File: config.mk
export PLATFORM = ihp-sg13g2
export DESIGN_NAME = mux21_rr_arbiter_flat
export DESIGN_NICKNAME = d
export VERILOG_FILES = /design/src/rtl/mux21_arb_pkg.sv /design/src/rtl/mux21_rr_arbiter_if.sv /design/src/rtl/mux21_arb_grant.sv /design/src/rtl/mux21_rr_arbiter.sv /design/src/flat_wrapper.sv
export SDC_FILE = /design/constraint.sdc
export NUM_CORES = 1
export LEC_CHECK = 0
export BUFFER_PORTS_ARGS = -buffer_cell sg13g2_buf_2
export CORE_AREA = 24 24 87 90
export DETAILED_ROUTE_END_ITERATION = 10
export DIE_AREA = 0 0 111 114
export PLACE_DENSITY_LB_ADDON = 0.12
export SYNTH_ARGS = -nofsm -noshare
export SYNTH_HDL_FRONTEND = slang
export SYNTH_SLANG_ARGS = --single-unit
File: constraint.sdc
create_clock -name clk -period 1.1 [get_ports clk]
set_input_delay 0.165 -clock clk [delete_from_list [all_inputs] [get_ports clk]]
set_output_delay 0.165 -clock clk [all_outputs]
set_load 0.01 [all_outputs]
File: src/rtl/mux21_arb_pkg.sv
// Shared types and constants for the 2:1 round-robin mux arbiter.
package mux21_arb_pkg;
   typedef enum logic [1:0] {
      IDLE = 2'd0,
      OWN0 = 2'd1,
      OWN1 = 2'd2
   } state_t;

   localparam int CNT_W         = 4;
   localparam int CNT_MAX       = 15;
   localparam int DEF_WIDTH     = 2;
   localparam int DEF_BURST_LEN = 4;
endpackage

File: src/rtl/mux21_rr_arbiter_if.sv
// Two-lane request bus plus registered output channel of the arbiter.
interface mux21_rr_arbiter_if #(parameter int WIDTH = 2);
   logic [WIDTH-1:0] data_in0;
   logic             valid_in0;
   logic             ready_in0;
   logic [WIDTH-1:0] data_in1;
   logic             valid_in1;
   logic             ready_in1;
   logic             selector;
   logic [WIDTH-1:0] data_out;
   logic             valid_out;
   logic             ready_out;
   logic             lane_out;

   modport master (
      output data_in0, valid_in0, data_in1, valid_in1, ready_out,
      input  ready_in0, ready_in1, selector, data_out, valid_out, lane_out
   );

   modport slave (
      input  data_in0, valid_in0, data_in1, valid_in1, ready_out,
      output ready_in0, ready_in1, selector, data_out, valid_out, lane_out
   );
endinterface

File: src/rtl/mux21_arb_grant.sv
// Combinational lane choice: round-robin tie break from IDLE, burst-limited
// ownership otherwise.
module mux21_arb_grant
   import mux21_arb_pkg::*;
#(
   parameter int BURST_LEN = DEF_BURST_LEN
) (
   input  state_t           state,
   input  logic [CNT_W-1:0] cnt,
   input  logic             last,
   input  logic [1:0]       valid,
   output logic             grant_valid,
   output logic             grant_lane
);
   localparam logic [CNT_W-1:0] BL = CNT_W'(BURST_LEN);

   logic owner;

   always_comb begin
      grant_valid = 1'b0;
      grant_lane  = 1'b0;
      owner       = (state == OWN1);
      case (state)
         IDLE: begin
            if (&valid) begin
               grant_valid = 1'b1;
               grant_lane  = ~last;
            end else if (|valid) begin
               grant_valid = 1'b1;
               grant_lane  = valid[1];
            end
         end
         OWN0, OWN1: begin
            // Owner keeps the mux until its burst expires, unless the other lane is idle
            if (valid[owner] && ((cnt < BL) || !valid[~owner])) begin
               grant_valid = 1'b1;
               grant_lane  = owner;
            end else if (valid[~owner]) begin
               grant_valid = 1'b1;
               grant_lane  = ~owner;
            end
         end
         default: ;
      endcase
   end
endmodule

File: src/rtl/mux21_rr_arbiter.sv
// Round-robin 2:1 arbiter with a load-through output register and
// per-owner burst limit.
module mux21_rr_arbiter
   import mux21_arb_pkg::*;
#(
   parameter int WIDTH     = DEF_WIDTH,
   parameter int BURST_LEN = DEF_BURST_LEN
) (
   input logic              clk,
   input logic              reset,
   mux21_rr_arbiter_if.slave bus
);
   state_t           state_q, state_d;
   logic [CNT_W-1:0] cnt_q, cnt_d;
   logic             last_q, last_d;
   logic [WIDTH-1:0] dout_q, dout_d;
   logic             vout_q, vout_d;
   logic             lane_q, lane_d;

   logic [1:0][WIDTH-1:0] data_in;
   logic                  grant_valid, grant_lane, can_accept;
   state_t                own_d;

   assign data_in    = {bus.data_in1, bus.data_in0};
   assign can_accept = !vout_q || bus.ready_out;

   mux21_arb_grant #(.BURST_LEN(BURST_LEN)) u_grant (
      .state       (state_q),
      .cnt         (cnt_q),
      .last        (last_q),
      .valid       ({bus.valid_in1, bus.valid_in0}),
      .grant_valid (grant_valid),
      .grant_lane  (grant_lane)
   );

   always_comb begin
      state_d = state_q;
      cnt_d   = cnt_q;
      last_d  = last_q;
      dout_d  = dout_q;
      vout_d  = vout_q;
      lane_d  = lane_q;
      own_d   = grant_lane ? OWN1 : OWN0;
      if (can_accept) begin
         if (grant_valid) begin
            dout_d  = data_in[grant_lane];
            lane_d  = grant_lane;
            vout_d  = 1'b1;
            last_d  = grant_lane;
            state_d = own_d;
            if (state_q == own_d)
               cnt_d = (cnt_q == CNT_W'(CNT_MAX)) ? cnt_q : cnt_q + 1'b1;
            else
               cnt_d = CNT_W'(1);
         end else begin
            state_d = IDLE;
            cnt_d   = '0;
            if (bus.ready_out) vout_d = 1'b0;
         end
      end
   end

   always_ff @(posedge clk) begin
      if (reset) begin
         state_q <= IDLE;
         cnt_q   <= '0;
         last_q  <= 1'b1;
         dout_q  <= '0;
         vout_q  <= 1'b0;
         lane_q  <= 1'b0;
      end else begin
         state_q <= state_d;
         cnt_q   <= cnt_d;
         last_q  <= last_d;
         dout_q  <= dout_d;
         vout_q  <= vout_d;
         lane_q  <= lane_d;
      end
   end

   // Reset masks the handshake and parks the mux on lane 1 in the reset cycle itself
   assign bus.ready_in0 = !reset && can_accept && grant_valid && !grant_lane;
   assign bus.ready_in1 = !reset && can_accept && grant_valid &&  grant_lane;
   assign bus.selector  = reset ? 1'b1 : (grant_valid ? grant_lane : last_q);
   assign bus.data_out  = dout_q;
   assign bus.valid_out = vout_q;
   assign bus.lane_out  = lane_q;
endmodule

File: src/flat_wrapper.sv
// flat-port wrapper written by rule: the top's interface ports become plain ports
module mux21_rr_arbiter_flat import mux21_arb_pkg::*;
#(
   parameter int WIDTH     = DEF_WIDTH,
   parameter int BURST_LEN = DEF_BURST_LEN
)
  (clk, reset, bus_data_in0, bus_valid_in0, bus_data_in1, bus_valid_in1, bus_ready_out, bus_ready_in0, bus_ready_in1, bus_selector, bus_data_out, bus_valid_out, bus_lane_out);
  mux21_rr_arbiter_if #(.WIDTH(WIDTH)) bus_i ();
  input logic clk;
  input logic reset;
  input wire logic [$bits(bus_i.data_in0)-1:0] bus_data_in0;
  input wire logic [$bits(bus_i.valid_in0)-1:0] bus_valid_in0;
  input wire logic [$bits(bus_i.data_in1)-1:0] bus_data_in1;
  input wire logic [$bits(bus_i.valid_in1)-1:0] bus_valid_in1;
  input wire logic [$bits(bus_i.ready_out)-1:0] bus_ready_out;
  output wire logic [$bits(bus_i.ready_in0)-1:0] bus_ready_in0;
  output wire logic [$bits(bus_i.ready_in1)-1:0] bus_ready_in1;
  output wire logic [$bits(bus_i.selector)-1:0] bus_selector;
  output wire logic [$bits(bus_i.data_out)-1:0] bus_data_out;
  output wire logic [$bits(bus_i.valid_out)-1:0] bus_valid_out;
  output wire logic [$bits(bus_i.lane_out)-1:0] bus_lane_out;
  assign bus_i.data_in0 = bus_data_in0;
  assign bus_i.valid_in0 = bus_valid_in0;
  assign bus_i.data_in1 = bus_data_in1;
  assign bus_i.valid_in1 = bus_valid_in1;
  assign bus_i.ready_out = bus_ready_out;
  assign bus_ready_in0 = bus_i.ready_in0;
  assign bus_ready_in1 = bus_i.ready_in1;
  assign bus_selector = bus_i.selector;
  assign bus_data_out = bus_i.data_out;
  assign bus_valid_out = bus_i.valid_out;
  assign bus_lane_out = bus_i.lane_out;
  mux21_rr_arbiter #(.WIDTH(WIDTH), .BURST_LEN(BURST_LEN)) u_core (.clk(clk), .reset(reset), .bus(bus_i));
endmodule
==> impl_results.md, run 1 <==
* Clock Sinks at 11
* Final setup vio count at 8
* Yosys cell types at 23
* Hpwl dp at 2040 um
* Number of H-tree levels at 1
* Syn avg cell area at 14.1 um^2
* Leak Pwr at roughly 140 nW
* Synth Register Bits at 11
* Fin crit share at 1.10
* Vias/cell at 5.55
* Sequential fraction of the synthesis area at 0.429
* P per Cell Area at 550 nW/um^2
* CP peak stage delay at 190 ps
* Nets at 138
* Cells on Worst Hold Path at 2
* Fillers at 252
* Final non-filler cell total at 128
* Initial Util at 0.330
* Gr usage total at 0.0305
* CP arrival at 1040 ps
* Max_slew headroom at 0.909
* Total iterations of the first detailed-routing run at 4
* Setup Crit Path Kind: register to output port
* CP Launch Type: register
* Max Clk Rate at 0.828 GHz
* Share of cells above drive strength 1 at 0.180
* CP Capture Type: output port
* Slowest cell on crit path: dfrbpq_1
* Fin. Hold Viols at 0
* Diode count at 0
* Hold-fix buffer count after cts at 0
* Most frequent cells in the layout: buf_2, inv_1, a21oi_1, buf_1, tiehi
* Ys Warns at 1
* Status: complete, but fails checks
* First-pass GRT wire length at ~4200 um
* Final period demand of the worst path at 1210 ps
* Flop2flop setup slack at -90 ps
* Placed Instances at 119
* Metal2 Usage GRT at 0.0787
* # rows at 16
* Largest net degree at the start of global routing at 9
* Metal4 Track Usage GR at 0
* Slew Viols, Final at 0
* Post-route core utilization at 0.414
* Clock buffer depth at 2
* Mapped Cells at 89
* Worst Tran Pin Value at between 200 and 250 ps
* Ordered cell list for the critical path: or2_2 -> mux2_1 -> nand4_1 -> buf_2 -> nor3_2 -> buf_2
* Worst reg2reg path depth at 7
* Die area at 12700 um^2
* Final wirelength at 2600 um
* HP Class: input pin to register
* Busiest layer in global routing: Metal2
* Worst Path Required at 940 ps
* Clk root buf: buf_2
* Failing checks: setup timing
* Most common cell after layout, fill and taps aside: buf_2
* Overflow after GRT at 0
* Die span in y at between 100 and 150 um
* Hold Path End: u_core.cnt_q[2]
* Metal3 Use GR at 0.0475
* Antenna violations before repair at 0
* Buffers added on ports at 15
* Most used cell, CP: buf_2
* IO Pins at 16
* Worst-skew pair later-pin latency at about 170 ps
* Final ANT Viol Nets at 0
* Reg-to-Reg End: u_core.cnt_q[1]
* Layout overhead on the synthesized area at 25.4%
* CTS tree: built
* Max-cap viol count at 0
* Crit Path Max Fanout at 6
* Max-fanout violation count at 0
* Die Span X at 111 um
* Vias in the first global route at 708
* DR iter-0 viols at 45
* Total core area at approximately 3800 um^2
* Hold_sp: reset
* Tapcell count at 0
* Crit Reg-Reg Startpoint: u_core.state_q[0]
* TritonCTS Buffers at 3
* Clock skew at 2.13 ps
* WL per Instance at 20.3 um
* Worst IR Drop VDD at 0.00311 V
* Detailed-route via count at 710
* Post-route DRC at 0
* Clock Pin Slew Worst Setup and Hold Paths at 70 ps
* RSZ-0062 raised after global routing: yes
* Final worst setup slack at -107 ps
* Mapped cell area at between 1000 and 1500 um^2
* Gpl congestion at 0.498
-- stage by stage --
step | TNS, ps | hold slack, ps | total power [W] | setup slack, ps | area, um^2
floorplan | 0 | 227 | 0.000671 | 97.0 | 1330
global placement | 0 | 290 | 0.000723 | 55.7 | 1500
detailed placement | 0 | 307 | 0.000724 | 36.7 | 1500
CTS | -400 | 151 | 0.000875 | -109 | 1570
global route | -1260 | 151 | 0.000913 | -207 | 1570
finish | -472 | 157 | 0.000867 | -107 | 1570
-- how the worst max path moves through the flow --
stage | slack [ps] | start | end
floorplan | 100 | u_core.cnt_q[2] | bus_ready_in1
global placement | 60 | u_core.state_q[0] | u_core.cnt_q[1]
detailed placement | 40 | u_core.cnt_q[2] | bus_ready_in1
CTS | -110 | u_core.cnt_q[2] | bus_ready_in0
global route | -210 | u_core.cnt_q[2] | bus_ready_in1
finish | -110 | u_core.cnt_q[2] | bus_ready_in1
-- worst max-delay path, delay by kind of cell (launching register included) --
kind / cells / cell delay (ps)
DFF: 1 / 190
muxes: 1 / 130
and+or+nand+nor: 3 / 320
buffers and inverters: 2 / 230
-- kinds of logic (layout without fill, tap and decap cells) --
family,after synthesis,count (layout),share of synthesized area
and+or+nand+nor,34,34,0.246
AOI/OAI and AO/OA,27,27,0.209
buffers and inverters,13,42,0.0665
DFF,11,11,0.429
muxes,3,3,0.0434
other,1,11,0.00578
-- synthesized netlist by cell type --
master | instances | share of area
a21o_1 | 2 | 0.020
a21oi_1 | 11 | 0.079
a221oi_1 | 1 | 0.012
a22oi_1 | 3 | 0.026
and2_1 | 1 | 0.0072
and3_1 | 1 | 0.010
buf_1 | 2 | 0.012
buf_4 | 1 | 0.012
dfrbpq_1 | 11 | 0.43
inv_1 | 10 | 0.043
mux2_1 | 3 | 0.043
nand2_1 | 9 | 0.052
nand2b_1 | 5 | 0.036
nand3_1 | 2 | 0.014
nand4_1 | 4 | 0.035
nor2_1 | 2 | 0.012
nor2b_1 | 6 | 0.043
nor3_1 | 1 | 0.0072
nor4_1 | 1 | 0.0087
o21ai_1 | 10 | 0.072
or2_2 | 1 | 0.0087
or4_1 | 1 | 0.012
tiehi | 1 | 0.0058
-- repair_timing --
item / 4_1_cts / 5_1_grt
pin swaps: 1 / 0
setup buffers: 4 / 2
setup endpoints to repair: 3 / 11
cloned: 0 / 0
gates resized for setup: 2 / 0
-- layout make-up --
class                   instances  area [um^2]  share of cell area
clock inverters                 1         5.44             0.00346
multi-input cells              64          633               0.402
tie cells                      11         79.8              0.0507
repair buffers                 28          234               0.149
flip-flops and latches         11          541               0.343
inverters                      10         54.4              0.0346
clock buffers                   3         27.2              0.0173
-- metal layers --
layer   vias up  wire (um)
Metal4        0         34
Metal5        -          0
Metal2      316       1350
Metal3       10       1210
Metal1      384          -
-- power by group --
group          internal, W  switching, W
logic            0.0000630     0.0000762
registers         0.000567     0.0000152
clock network    0.0000574     0.0000873
-- registers in the layout, summed over array words and instances, names as in the netlist --
name,count
u_core.cnt_q,4
u_core.bus.data_out,2
u_core.state_q,2
u_core.bus.lane_out,1
u_core.bus.valid_out,1
u_core.last_q,1
Power figures use the tool's default switching activity.
==> run 2: changes to the inputs <==
==> constraint.sdc (replaced) <==
create_clock -name clk -period 1.1 [get_ports clk]
set_input_delay 0.11 -clock clk [delete_from_list [all_inputs] [get_ports clk]]
set_output_delay 0.11 -clock clk [all_outputs]
set_load 0.01 [all_outputs]
==> run 2 against run 1 <==
Against the previous run: the flow still finishes with violations (setup timing); fmax rose by 5.2%; clock power about the same; flip-flop and latch count unchanged; count of clock-buffer cells in the layout is the same; clock skew about the same; combinational power increased by 6%; cell area is 1.6% higher; sequential share of layout area down 0.43 points; largest power group unchanged.
==> impl_results.md, run 2 (synthesis results as in run 1) <==
* Status: complete, but fails checks
* Failing checks: setup timing
* Post-route DRC at 0 (unchanged)
* Most frequent cells in the layout: buf_2, inv_1, tiehi, o21ai_1
* Ordered cell list for the critical path: or2_2 -> mux2_1 -> nand4_1 -> buf_2 -> buf_2 -> nand2_2 -> buf_2
* Final setup vio count at 5 (-3)
* Logic gate share of total power at 0.168 (+0.007)
* Max-cap viol count at 0 (unchanged)
* Hold-fix buffer count after cts at 0 (unchanged)
* Worst Tran Pin Value at 202 ps (-26.8 ps)
* Clock skew at 1.90 ps (-0.227 ps)
* # rows at 16 (unchanged)
* Fin crit share at 1.04 (-0.0542)
* WL per Instance at 21.1 um (+3.8%)
* Gpl congestion at 0.498 (about the same)
* Antenna violations before repair at 0 (unchanged)
* Fillers at 259 (+2.8%)
* Worst-skew pair later-pin latency at 170 ps (about the same)
* Buffers added on ports at 15 (unchanged)
* Detailed-route via count at 693 (-2.4%)
* Psw at 0.000182 W (+1.8%)
* Final ANT Viol Nets at 0 (unchanged)
* Initial Util at 0.330 (unchanged)
* Placed instance area at 1490 um^2 (-0.12%)
* Slowest cell on crit path: dfrbpq_1
* RSZ-0062 raised after global routing: yes
* Largest net degree at the start of global routing at 9 (unchanged)
* Setup TNS at -115 ps (+357 ps)
* Tapcell count at 0 (unchanged)
* Setup Crit Path Kind: register to output port
* DR iter-0 viols at 44 (-2.2%)
* Gr usage total at 0.0319 (+0.00140)
* CTS tree: built
* Worst Path Required at 990 ps (+50 ps)
* First-pass GRT wire length at 4280 um (+3.0%)
* Die Span X at 111 um (unchanged)
* WHS at 133 ps (-23.8 ps)
* Clock Power Share at 0.167 (about the same)
* HP Class: input pin to register
* Routed wl Metal4 at 83 um (+140%)
* Die area at 12700 um^2 (unchanged)
* Clock buffer depth at 2 (unchanged)
* Fin area at 1600 um^2 (+1.6%)
* Hpwl dp at 2070 um (+1.5%)
* Vias in the first global route at 699 (-1.3%)
* Final period demand of the worst path at 1150 ps (-59.6 ps)
* IO Pins at 16 (unchanged)
* Total iterations of the first detailed-routing run at 4 (unchanged)
* Die span in y at 114 um (unchanged)
* FF/Latch Area at 543 um^2 (+0.34%)
* Register share of total power at 0.666 (-0.006)
* P per Cell Area at 547 nW/um^2 (-0.64%)
* Largest Register: u_core.cnt_q
* Multi-input gate area at 662 um^2 (+4.6%)
* Layout overhead on the synthesized area at 27.5%
* Internal at 0.000693 W (+0.75%)
* TritonCTS Buffers at 3 (unchanged)
* Switching share of power at 0.208 (+0.00168)
* Most used cell, CP: buf_2
* Max reg flops at 4 (unchanged)
* CP Capture Type: output port
* Diode count at 0 (unchanged)
* Leak Pwr at 139 nW (-2.6%)
* Max-fanout violation count at 0 (unchanged)
* Pre-CTS WS at 17.0 ps (-19.7 ps)
* Vias/cell at 5.46 (-1.6%)
* Pwr Total at 0.000875 W (+0.97%)
* Most common cell after layout, fill and taps aside: buf_2
* Clk root buf: buf_2
* Clock Sinks at 11 (unchanged)
* Clock Pin Slew Worst Setup and Hold Paths at 70 ps (about the same)
* Final worst setup slack at -47.6 ps (+59.6 ps)
* Total core area at 3800 um^2 (unchanged)
* CP Launch Type: register
* Number of H-tree levels at 1 (unchanged)
* Final wirelength at 2670 um (+3.0%)
* Max Clk Rate at 0.871 GHz (+5.2%)
* CP arrival at 1040 ps (about the same)
* Slew Viols, Final at 0 (unchanged)
* Share of cells above drive strength 1 at 0.252 (+0.0723)
* Fin. Hold Viols at 0 (unchanged)
* Crit Path Max Fanout at 4 (-2)
* Overflow after GRT at 0 (unchanged)
* WL Metal3 at 1260 um (+4.0%)
* Max_slew headroom at 0.919 (+0.0107)
* CP peak stage delay at 190 ps (about the same)
* WL Metal2 at 1330 um (-1.5%)
* Nets at 137 (-0.72%)
* Worst IR Drop VDD at 0.00335 V (+7.6%)
-- run 2: power groups by stage --
| stage | clock (W) | sequential, W | combinational [W] |
|---|---|---|---|
| 2_1_floorplan | 0 | 0.000592 | 0.0000792 |
| 3_3_place_gp | 0 | 0.000590 | 0.000131 |
| 3_5_place_dp | 0 | 0.000590 | 0.000133 |
| 4_1_cts | 0.000155 | 0.000579 | 0.000139 |
| 5_1_grt | 0.000174 | 0.000583 | 0.000166 |
| 6_report | 0.000146 | 0.000582 | 0.000147 |
-- run 2: critical path, delay by kind of cell, from the launching register on --
kind / cells / cell delay, ps
flip-flops: 1 / 190
multiplexers: 1 / 140
AND/OR/NAND/NOR: 3 / 260
buffers and inverters: 3 / 280
-- run 2: path summary, 6_finish.rpt --
path              cells past startpoint                     end  slack (ps)           startpoint
setup reg to reg                      7  u_core.bus.data_out[1]         -30      u_core.cnt_q[3]
hold / removal                        2         u_core.cnt_q[2]         130                reset
hold reg to reg                       2     u_core.bus.lane_out         320  u_core.bus.lane_out
setup / recovery                      7            bus_selector         -50      u_core.cnt_q[3]
-- run 2: final cells by class --
type,count,share of cell area
Clock inverter,1,0.00340
Tie cell,11,0.0499
Sequential cell,11,0.339
Inverter,10,0.0340
Multi-Input combinational cell,64,0.414
Timing Repair Buffer,27,0.143
Clock buffer,3,0.0170
-- run 2: layer usage --
metal / vias to the layer above / global-route usage / share of wire
Metal5: - / 0 / 0
Metal4: 0 / 0 / 0.031
Metal3: 17 / 0.0497 / 0.47
Metal2: 295 / 0.0821 / 0.50
Metal1: 381 / - / -
-- run 2: through the flow --
step                      std cells  utilization
after global routing            127        0.421
after floorplan                  99            -
final                           127        0.421
after detailed placement        119        0.393
after global placement          119        0.393
after CTS                       126        0.409
-- run 2: timing repair --
action	in CTS	in global routing
setup buffers	3	1
resized for setup	2	11
endpoints found under the setup margin	5	9
pin swaps	3	3
gates cloned	0	0
